==> src/rtl/cpu.sv <==
// ------------------------------------------------------------------
// cpu: 4-bit accumulator core, 16x4 unified program/data memory.
// Revision: 1.0
// ------------------------------------------------------------------
`default_nettype none

module cpu (
  input  wire logic       clk,
  input  wire logic       reset,
  output logic      [3:0] acc
);

  localparam logic [1:0] FETCH   = 2'd0;
  localparam logic [1:0] OPERAND = 2'd1;
  localparam logic [1:0] EXECUTE = 2'd2;
  localparam logic [1:0] HALT    = 2'd3;

  localparam logic [3:0] OP_LOAD  = 4'd1;
  localparam logic [3:0] OP_ADD   = 4'd2;
  localparam logic [3:0] OP_SUB   = 4'd3;
  localparam logic [3:0] OP_AND   = 4'd4;
  localparam logic [3:0] OP_OR    = 4'd5;
  localparam logic [3:0] OP_STORE = 4'd6;
  localparam logic [3:0] OP_JMP   = 4'd7;
  localparam logic [3:0] OP_HALT  = 4'd15;

  logic [3:0] memory [0:15];
  logic [3:0] PC;
  logic [3:0] IR;
  logic [3:0] OPR;
  logic [3:0] R1;
  logic [1:0] state;

  logic [3:0] w_pc_word;
  logic [3:0] w_pc_inc;
  logic       w_alu_op;
  logic [3:0] w_r1_next;
  logic       w_store;

  assign w_pc_word = memory[PC];
  assign w_pc_inc  = PC + 4'd1;
  assign w_alu_op  = (state == EXECUTE) && (IR >= OP_ADD) && (IR <= OP_OR);
  // R1 captures the memory operand in the same edge the ALU consumes it
  assign w_r1_next = w_alu_op ? memory[OPR] : R1;
  assign w_store   = (state == EXECUTE) && (IR == OP_STORE);

  always_ff @(posedge clk) begin
    if (reset) begin
      acc   <= 4'd0;
      PC    <= 4'd0;
      IR    <= 4'd0;
      OPR   <= 4'd0;
      R1    <= 4'd0;
      state <= FETCH;
    end else begin
      R1 <= w_r1_next;
      case (state)
        FETCH: begin
          IR <= w_pc_word;
          PC <= w_pc_inc;
          if ((w_pc_word >= OP_LOAD) && (w_pc_word <= OP_JMP)) begin
            state <= OPERAND;
          end else if (w_pc_word == OP_HALT) begin
            state <= HALT;
          end else begin
            state <= FETCH;
          end
        end
        OPERAND: begin
          OPR   <= w_pc_word;
          PC    <= w_pc_inc;
          state <= EXECUTE;
        end
        EXECUTE: begin
          case (IR)
            OP_LOAD: acc <= OPR;
            OP_ADD:  acc <= acc + w_r1_next;
            OP_SUB:  acc <= acc - w_r1_next;
            OP_AND:  acc <= acc & w_r1_next;
            OP_OR:   acc <= acc | w_r1_next;
            OP_JMP:  PC  <= OPR;
            default: acc <= acc;
          endcase
          state <= FETCH;
        end
        default: state <= HALT;
      endcase
    end
  end

  // Memory is never cleared by reset; a reset edge cancels a pending STORE
  always_ff @(posedge clk) begin
    if (!reset && w_store) begin
      memory[OPR] <= acc;
    end
  end

endmodule

`default_nettype wire

==> config.mk <==
export PLATFORM = asap7
export DESIGN_NAME = cpu
export DESIGN_NICKNAME = d
export VERILOG_FILES = /design/src/rtl/cpu.sv
export SDC_FILE = /design/constraint.sdc
export NUM_CORES = 1
export LEC_CHECK = 0
export ABC_CLOCK_PERIOD_IN_PS = 890
export BUFFER_PORTS_ARGS = -buffer_cell BUFx4_ASAP7_75t_R
export CORE_MARGIN = 0.75
export CORE_UTILIZATION = 40
export CORNER = WC
export DETAILED_ROUTE_END_ITERATION = 6
export PLACE_DENSITY = 0.58
export SYNTH_ARGS = -nofsm -noshare
export SYNTH_HDL_FRONTEND = slang
export SYNTH_SLANG_ARGS = --single-unit
==> constraint.sdc <==
# times in ps, capacitances in fF
create_clock -name clk -period 890 [get_ports clk]
set_input_delay 44.5 -clock clk [delete_from_list [all_inputs] [get_ports clk]]
set_output_delay 44.5 -clock clk [all_outputs]
set_load 5 [all_outputs]
==> out/results.txt, run 1 <==
Max Root-Sink Buffers: 2
post-route minimum period: 817.5 ps
Peak VDD IR: 1250 µV
Mapped Cells: 640
Vias per Instance: 7.475
library cells used by synthesis: 36
Worst Setup EP: acc[3]
final setup vio count: 0
Register-to-Register Setup Slack: 73 ps
clock power share: 20.3%
Combinational Power Share: 40.9%
GPL Wtd Cong: 0.5896
Pint: 0.2333 mW
Ant. Diodes: 0
Period Utilization, post-route: 91.85%
Pleak: 915.5 nW
final setup TNS: 0 ps
row count: 51
global-route wire length before repair: 2.667 mm
routed wl M4: 106 µm
# H-tree levels: 3
worst slew pin tran: 268.4 ps
postcts setup bufs: 0
setup ws final: 72.53 ps
R2R Path End: acc[3]
Final Util: 42.33%
DR vias: 5,442
Seq pwr share: 38.8%
Post-route DRC: 0
cell chain of the critical path: BUFx3 > AND2x2 > AO21x1 > AO22x1 > OR4x1 > OA211x2 > BUFx2 > OR2x2 > FAx1 > FAx1 > XOR2x2 > XNOR2x2 > NOR3x1 > OA31x2
Layout Nets: 625
fin. max-slew vios: 0
grt ovf: 0
area post-placement: 78.54 µm²
core area: 191.8 µm²
post-synth top area cell: DFFHQNx1
largest cells by area after synthesis: DFFHQNx1, NAND2x1, OA21x2, OA211x2, AO21x1
Num CTS Buffers: 9
WL M2: 738 µm
clock sinks: 94
clock-pin slew on the worst setup and hold paths: 46 ps
endpoint class of the critical path: flop
routed wl M3: 860 µm
NetSw: 0.1293 mW
share of layout cells above drive strength 1: 33.71%
Die Wd: 15.45 µm
hpwl dp: 1.249 mm
root buf cell: BUFx4
Seq cells post-synth: 94
largest net degree at the start of global routing: 53
first-iteration detailed-routing DRC count: 121
Synth Flop Type: DFFHQNx1
fill count: 925
cell area after synthesis: 77.86 µm²
Final Instance Area: 81.21 µm²
DP Worst Slack: 78.92 ps
status: finished, final reports clean
Syn Nets: 644
antenna-violating nets left: 0
max_slew headroom: 16.11%
mean post-synth cell area: 0.1217 µm²
num ports: 6
most frequent CP cell: FAx1
Hold Path Class: in2reg
final WL: 1.732 mm
Synth-to-Final Area Change: 4.307%
vias in the first global route: 4,928
YS warnings: 1
Die Height: 15.45 µm
Clock Skews: 8.045 ps
register area share after synthesis: 35.21%
switch share: 35.57%
worst r2r path cells: 14
overall routing resource usage: 8.892%
WP data arrival: 902 ps
fraction of registers with async set/reset: 0%
unrepaired setup endpoints after global routing: false
reported max-cap violation count: 0
area share of the largest cell type after synthesis: 35.21%
Crit Path Class: reg2reg
Peak Freq: 1223 MHz
multi-input logic area: 44.29 µm²
PD cells: 4477 mW/mm²
top fanout value on the critical path: 26
critical path required time: 974 ps
TritonRoute pass-1 iters: 4
wire per inst: 2.379 µm
Clk Latency, worst-skew pair: 99 ps
CTS tree: done
Slowest-stage cell, CP: DFFHQNx2
port bufs: 5
crit path launch type: flop
crit-path max cell delay: 116 ps
full die area: 238.7 µm²
FF+latch area: 27.45 µm²
Initial Util: 40.58%
final hold violation count: 0
cell type report:
type / instances / area share (%)
clock buffer: 13 / 2.549
inverter: 60 / 3.250
timing repair buffer: 15 / 1.544
tap: 102 / 3.662
sequential: 94 / 33.81
clock inverter: 3 / 0.6463
multi-input combinational: 441 / 54.54
synthesized netlist by cell type, drive strengths merged (4+ instances only):
cell type,instances
OA21,68
BUF,45
OR2,13
NAND2,100
AO21,44
INV,60
OA211,51
DFFHQN,94
XOR2,4
OR4,9
NOR2,14
AO22,13
AND2,34
OR3,43
AOI211,5
AND3,17
metrics by stage:
stage          hold WS [ps]  instances  power (mW)
2_1_floorplan         78.28        640      0.2770
3_3_place_gp          97.09        711      0.2909
3_5_place_dp          97.25        711      0.2915
4_1_cts               9.756        728      0.3625
5_1_grt               10.13        728      0.3748
6_report              12.03        728      0.3636
worst max-delay path, delay by kind of cell, from the launching register on:
kind / cells / cell delay, ps
xor gates and xnor gates: 2 / 118
adders and majority gates: 2 / 98
DFF: 1 / 116
and+or+nand+nor: 4 / 173
AOI/OAI and AO/OA: 4 / 176
buffers and inverters: 2 / 116
flip-flops by register name, indices dropped and copies added, names as in the netlist, named ones only:
signal / count
PC: 4
IR: 4
R1: 4
memory: 64
acc: 4
OPR: 4
state: 2
per-layer routing:
layer	track usage (%)	part of all wire, %
M7	0	0
M6	0	0
M5	2.046	1.5
M4	1.375	6.1
M3	18.14	50
M2	21.39	43
power by group through the flow:
stage | Combinational [mW] | Sequential (mW) | Clock [mW]
global route | 0.155 | 0.143 | 0.0774
CTS | 0.147 | 0.141 | 0.0744
floorplan | 0.144 | 0.133 | 0
finish | 0.149 | 0.141 | 0.0739
detailed placement | 0.147 | 0.145 | 0
global placement | 0.146 | 0.145 | 0
cells in the final DEF, fill, tap and decap left out, types with 3 or more instances in the layout:
cell type	synthesis	final
NAND2x1	100	100
DFFHQNx1	94	92
OA21x2	68	68
INVx1	59	59
OA211x2	51	51
AO21x1	44	44
OR3x1	43	43
AND2x2	33	33
AND3x1	17	17
NOR2x1	14	14
BUFx4	0	14
AO22x1	13	13
OR2x2	13	13
BUFx2	37	10
OR4x1	9	9
AOI211x1	5	5
XNOR2x2	3	3
XOR2x2	3	3
AO32x1	3	3
AOI221x1	3	3
timing repair:
action | in CTS | in global routing
gates resized for setup | 0 | 0
endpoints found under the hold margin | 15 | 0
hold buffers | 1 | 0
logic make-up after synthesis:
family                     share of synthesized area, %
and+or+nand+nor                                   26.91
AOI/OAI and AO/OA                                 27.83
buffers and inverters                             7.903
DFF                                               35.21
xor gates and xnor gates                          1.461
adders and majority gates                        0.6929
worst min path at each step:
stage | end | cells after the start | start | slack [ps]
finish | IR[0] | 3 | reset | 12
global route | state[1] | 3 | reset | 10
CTS | IR[0] | 3 | reset | 10
detailed placement | memory[9][2] | 2 | memory[9][2] | 97
global placement | PC[3] | 2 | PC[3] | 97
floorplan | acc[0] | 2 | reset | 78
(Power assumes the default switching activity.)
==> run 2: changes to the inputs <==
--- a/config.mk
+++ b/config.mk
@@ -10,6 +10,8 @@
 export CORE_MARGIN = 0.75
 export CORE_UTILIZATION = 40
 export CORNER = WC
+export CTS_BUF_LIST = BUFx4_ASAP7_75t_R BUFx8_ASAP7_75t_R
+export CTS_CLUSTER_SIZE = 14
 export DETAILED_ROUTE_END_ITERATION = 6
 export PLACE_DENSITY = 0.58
 export SYNTH_ARGS = -nofsm -noshare
==> out/results.txt, run 2 (synthesized netlist as in run 1, its figures left out) <==
area post-placement: 78.54 µm² (unchanged)
Num CTS Buffers: 9 (unchanged)
status: finished, final reports clean (unchanged)
Slowest-stage cell, CP: DFFHQNx2 (unchanged)
share of layout cells above drive strength 1: 33.71% (unchanged)
TritonRoute pass-1 iters: 4 (unchanged)
WP data arrival: 903 ps (was 902 ps)
vias in the first global route: 4,912 (was 4,928)
Final Instance Area: 80.39 µm² (was 81.21 µm²)
most frequent cells in the layout: NAND2x1, DFFHQNx1, OA21x2 (unchanged)
worst slew pin tran: 274.9 ps (was 268.4 ps)
worst hold slack: 12.30 ps (was 12.03 ps)
post-route minimum period: 820.5 ps (was 817.5 ps)
max_slew headroom: 14.10% (was 16.11%)
Synth-to-Final Area Change: 3.259% (was 4.307%)
Clock Skews: 8.793 ps (was 8.045 ps)
Pleak: 895.7 nW (was 915.5 nW)
row count: 51 (unchanged)
cell chain of the critical path: BUFx3 > AND2x2 > AO21x1 > AO22x1 > OR4x1 > OA211x2 > BUFx2 > OR2x2 > FAx1 > FAx1 > XOR2x2 > XNOR2x2 > NOR3x1 > OA31x2 (unchanged)
crit path launch type: flop (unchanged)
final WL: 1.730 mm (was 1.732 mm)
Layout Nets: 625 (unchanged)
postcts setup bufs: 0 (unchanged)
GPL Wtd Cong: 0.5896 (unchanged)
top fanout value on the critical path: 26 (unchanged)
CTS tree: done (unchanged)
Vias per Instance: 7.657 (was 7.475)
final setup TNS: 0 ps (unchanged)
DR vias: 5,574 (was 5,442)
Die Height: 15.45 µm (unchanged)
overall routing resource usage: 8.863% (was 8.892%)
endpoint class of the critical path: flop (unchanged)
full die area: 238.7 µm² (unchanged)
DP Worst Slack: 78.92 ps (unchanged)
wire per inst: 2.376 µm (was 2.379 µm)
# H-tree levels: 3 (unchanged)
root buf cell: BUFx4 (unchanged)
FF+latch area: 27.45 µm² (unchanged)
Peak Freq: 1219 MHz (was 1223 MHz)
clock-pin slew on the worst setup and hold paths: 47 ps (was 46 ps)
most frequent CP cell: FAx1 (unchanged)
hpwl dp: 1.249 mm (unchanged)
clock sinks: 94 (unchanged)
global-route wire length before repair: 2.659 mm (was 2.667 mm)
setup ws final: 69.46 ps (was 72.53 ps)
Die Wd: 15.45 µm (unchanged)
Crit Path Class: reg2reg (unchanged)
multi-input logic area: 44.29 µm² (unchanged)
fill count: 931 (was 925)
unrepaired setup endpoints after global routing: false (unchanged)
first-iteration detailed-routing DRC count: 117 (was 121)
final hold violation count: 0 (unchanged)
Max Root-Sink Buffers: 2 (unchanged)
Ant. Diodes: 0 (unchanged)
commonest non-fill, non-tap cell in the layout: NAND2x1 (unchanged)
Post-route DRC: 0 (unchanged)
port bufs: 5 (unchanged)
Period Utilization, post-route: 92.20% (was 91.85%)
critical path required time: 973 ps (was 974 ps)
Peak VDD IR: 1236 µV (was 1250 µV)
Clk Latency, worst-skew pair: 99 ps (about the same)
max reg flops: 64 (unchanged)
Hold Path Class: in2reg (unchanged)
Most flops, register: memory (unchanged)
post_cts resized: 0 (unchanged)
grt ovf: 0 (unchanged)
antenna-violating nets left: 0 (unchanged)
PD cells: 4278 mW/mm² (was 4477 mW/mm²)
crit-path max cell delay: 116 ps (about the same)
Hold Buf Count CTS: 1 (unchanged)
Initial Util: 40.58% (unchanged)
core area: 191.8 µm² (unchanged)
final setup vio count: 0 (unchanged)
largest net degree at the start of global routing: 53 (unchanged)
num ports: 6 (unchanged)
fin. max-slew vios: 0 (unchanged)
reported max-cap violation count: 0 (unchanged)
[run 2: cell type report]
type	instances	area share, %
clock buffers	10	1.269
inverters	60	3.283
multi-input cells	441	55.10
flip-flops and latches	94	34.15
repair buffers	15	1.560
clock inverters	6	0.9431
well taps	102	3.700
[run 2: per-layer routing]
layer | vias up | wire length, µm | global-route usage, % | part of all wire, %
M1 | 2147 | - | - | -
M7 | - | 0 | 0 | 0
M6 | 0 | 0 | 0 | 0
M2 | 3140 | 736 | 21.33 | 43
M3 | 263 | 863 | 18.11 | 50
M4 | 24 | 103 | 1.375 | 6.0
M5 | 0 | 27 | 1.995 | 1.6
[run 2: final timing paths]
path	endpoint	cells past startpoint	slack, ps	start
worst max-delay path	acc[3]	14	69	flop
worst min-delay path	IR[0]	3	12	reset
worst max register to register	acc[3]	14	69	flop
worst min register to register	memory[9][2]	2	97	memory[9][2]
[run 2: power by group]
group,total [mW],internal (mW),switching (mW)
Sequential,0.141,0.117,0.0242
Clock,0.0543,0.0189,0.0353
Combinational,0.149,0.0784,0.0695
Total,0.344,0.214,0.129
[run 2: worst max-delay path: cells and delay by family, from the launching register on]
kind	cells	cell delay, ps
AOI/OAI and AO/OA	4	176
and+or+nand+nor	4	175
xor gates and xnor gates	2	118
DFF	1	116
buffers and inverters	2	115
adders and majority gates	2	99
[run 2: metrics by stage]
stage	total power [mW]	instances	utilization (%)
after floorplan	0.2770	640	-
after global placement	0.2909	711	40.94
after detailed placement	0.2915	711	40.94
after CTS	0.3429	728	41.91
after global routing	0.3551	728	41.91
final	0.3439	728	41.91
==> run 3: changes to the inputs <==
--- a/config.mk
+++ b/config.mk
@@ -5,6 +5,7 @@
 export SDC_FILE = /design/constraint.sdc
 export NUM_CORES = 1
 export LEC_CHECK = 0
+export ABC_AREA = 1
 export ABC_CLOCK_PERIOD_IN_PS = 890
 export BUFFER_PORTS_ARGS = -buffer_cell BUFx4_ASAP7_75t_R
 export CORE_MARGIN = 0.75
==> out/results.txt, run 3 <==
status: finished, final reports clean (unchanged)
Post-route DRC: 0 (unchanged)
max_slew headroom: 34.80% (was 14.10%)
final setup vio count: 0 (unchanged)
largest cells by area after synthesis: DFFHQNx1, AO21x1, OA21x2, NAND2x1, AOI21x1 (was DFFHQNx1, NAND2x1, OA21x2, OA211x2, AO21x1)
Crit Path Class: reg2reg (unchanged)
antenna-violating nets left: 0 (unchanged)
Clock Skews: 8.747 ps (was 8.793 ps)
multi-input logic area: 44.06 µm² (was 44.29 µm²)
Num CTS Buffers: 9 (unchanged)
worst hold slack: 11.13 ps (was 12.30 ps)
Clk Latency, worst-skew pair: 98 ps (was 99 ps)
CTS tree: done (unchanged)
unrepaired setup endpoints after global routing: false (unchanged)
Period Utilization, post-route: 87.15% (was 92.20%)
area post-placement: 78.31 µm² (was 78.54 µm²)
Die Height: 15.47 µm (was 15.45 µm)
fraction of registers with async set/reset: 0% (unchanged)
final WL: 1.785 mm (was 1.730 mm)
row count: 51 (unchanged)
full die area: 239.4 µm² (was 238.7 µm²)
DR vias: 5,591 (was 5,574)
Initial Util: 40.71% (was 40.58%)
Synth Flop Type: DFFHQNx1 (unchanged)
Max Root-Sink Buffers: 2 (unchanged)
commonest non-fill, non-tap cell in the layout: AO21x1 (was NAND2x1)
cell area after synthesis: 78.11 µm² (was 77.86 µm²)
Layout Nets: 638 (was 625)
# H-tree levels: 3 (unchanged)
WP data arrival: 849 ps (was 903 ps)
Synth-to-Final Area Change: 2.894% (was 3.259%)
routed wl M4: 136 µm (was 103 µm)
top cells by instance count after synthesis: AO21x1, DFFHQNx1, NAND2x1, NOR2x1, OA21x2 (was NAND2x1, DFFHQNx1, OA21x2, INVx1, OA211x2)
grt ovf: 0 (unchanged)
endpoint class of the critical path: flop (unchanged)
fin. max-slew vios: 0 (unchanged)
library cells used by synthesis: 37 (was 36)
Mapped Cells: 652 (was 640)
Post-Layout Cell Count: 741 (was 728)
clock-pin slew on the worst setup and hold paths: 44 ps (was 47 ps)
Ant. Diodes: 0 (unchanged)
share of layout cells above drive strength 1: 19.87% (was 33.71%)
clock sinks: 94 (unchanged)
Pleak: 1016 nW (was 895.7 nW)
final setup TNS: 0 ps (unchanged)
overall routing resource usage: 9.194% (was 8.863%)
Inst Count DP: 724 (was 711)
Seq cells post-synth: 94 (unchanged)
wire per inst: 2.409 µm (was 2.376 µm)
vias in the first global route: 5,018 (was 4,912)
area share of the largest cell type after synthesis: 35.09% (was 35.21%)
GPL Wtd Cong: 0.6058 (was 0.5896)
register area share after synthesis: 35.09% (was 35.21%)
critical path required time: 963 ps (was 973 ps)
postcts setup bufs: 0 (unchanged)
mean post-synth cell area: 0.1198 µm² (was 0.1217 µm²)
TritonRoute pass-1 iters: 3 (was 4)
Final Instance Area: 80.37 µm² (was 80.39 µm²)
WL M2: 719 µm (was 736 µm)
top fanout value on the critical path: 37 (was 26)
count leader, synth: AO21x1 (was NAND2x1)
fill count: 977 (was 931)
num ports: 6 (unchanged)
largest net degree at the start of global routing: 38 (was 53)
post-synth top area cell: DFFHQNx1 (unchanged)
reported max-cap violation count: 0 (unchanged)
global-route wire length before repair: 2.765 mm (was 2.659 mm)
routed wl M3: 904 µm (was 863 µm)
Hold Path Class: in2reg (unchanged)
Most flops, register: memory (unchanged)
worst slew pin tran: 208.6 ps (was 274.9 ps)
first-iteration detailed-routing DRC count: 111 (was 117)
post-route minimum period: 775.6 ps (was 820.5 ps)
port bufs: 5 (unchanged)
max reg flops: 64 (unchanged)
Peak Freq: 1289 MHz (was 1219 MHz)
Hold Startpoint: reset (unchanged)
core area: 191.8 µm² (unchanged)
hpwl dp: 1.282 mm (was 1.249 mm)
Vias per Instance: 7.545 (was 7.657)
Die Wd: 15.47 µm (was 15.45 µm)
crit path launch type: flop (unchanged)
final hold violation count: 0 (unchanged)
most frequent cells in the layout: AO21x1, DFFHQNx1, NAND2x1 (was NAND2x1, DFFHQNx1, OA21x2)
FF+latch area: 27.44 µm² (was 27.45 µm²)
YS warnings: 1 (unchanged)
PD cells: 4955 mW/mm² (was 4278 mW/mm²)
root buf cell: BUFx4 (unchanged)
Syn Nets: 656 (was 644)
Peak VDD IR: 1356 µV (was 1236 µV)
[run 3: cell count changes after synthesis, sizes merged, moves of 9 or more]
cell / before / now
AND2: 34 / 22
AO21: 44 / 137
AO22: 13 / 0
AOI21: 2 / 45
NAND2: 100 / 62
NOR2: 14 / 57
OA21: 68 / 56
OA211: 51 / 1
OAI21: 1 / 11
OR2: 13 / 0
OR3: 43 / 31
OR4: 9 / 0
[run 3: final timing paths]
kind / to / slack (ps) / depth (start not counted)
max: acc[3] / 114 / 15
min: acc[3] / 11 / 3
max reg2reg: acc[3] / 114 / 15
min reg2reg: memory[7][1] / 105 / 2
[run 3: area by class of cell]
class	instances	area share, %
multi-input combinational	459	54.83
sequential	94	34.14
tap	102	3.701
inverter	53	3.120
timing repair buffer	17	1.742
clock buffer	10	1.270
clock inverter	6	1.197
[run 3: worst max-delay path: stages (launching register included)]
cell      delay, ps
DFFHQNx2        110
BUFx3            85
AND2x2           56
OR3x1            49
AOI21x1          23
OAI21x1          25
AOI21x1          47
OA21x2           47
XNOR2x2          57
FAx1             54
FAx1             51
XOR2x2           66
OAI21x1          17
OAI21x1          24
NAND2x1          17
AOI21x1          17
[run 3: metal layers]
metal	vias to the layer above	global-route usage [%]	share of wire [%]
M1	2147	-	-
M2	3116	21.58	40
M3	306	18.97	51
M4	22	1.702	7.6
M5	0	2.199	1.4
M6	0	0	0
M7	-	0	0
[run 3: logic make-up (layout without fill, tap and decap cells)]
group	Yosys count	in the layout	share of synthesized area, %
AO/OA/AOI/OAI	258	258	32.74
AND/OR/NAND/NOR	194	194	22.14
buffers and inverters	99	86	8.494
flip-flops	94	94	35.09
XOR/XNOR	4	4	0.8400
adder cells (fa/ha/maj)	3	3	0.6907
[run 3: power by group]
part / switching, mW / total (mW) / internal (mW) / leakage (nW)
clock network: 0.0354 / 0.0543 / 0.0189 / 25.0
registers: 0.0188 / 0.142 / 0.122 / 288
logic: 0.113 / 0.202 / 0.0881 / 703
total: 0.168 / 0.398 / 0.230 / 1020
[run 3: timing repair]
action                                 CTS  global route
endpoints found under the hold margin    5             0
hold buffers                             1             0
resized for setup                        0             0
[run 3: stage by stage]
stage               worst slack (ps)  utilization, %  total power, mW
floorplan                      199.4               -           0.3272
global placement               135.0           40.82           0.3440
detailed placement             122.0           40.82           0.3466
CTS                            111.7           41.89           0.3979
global route                   89.26           41.89           0.4117
finish                         114.4           41.89           0.3982
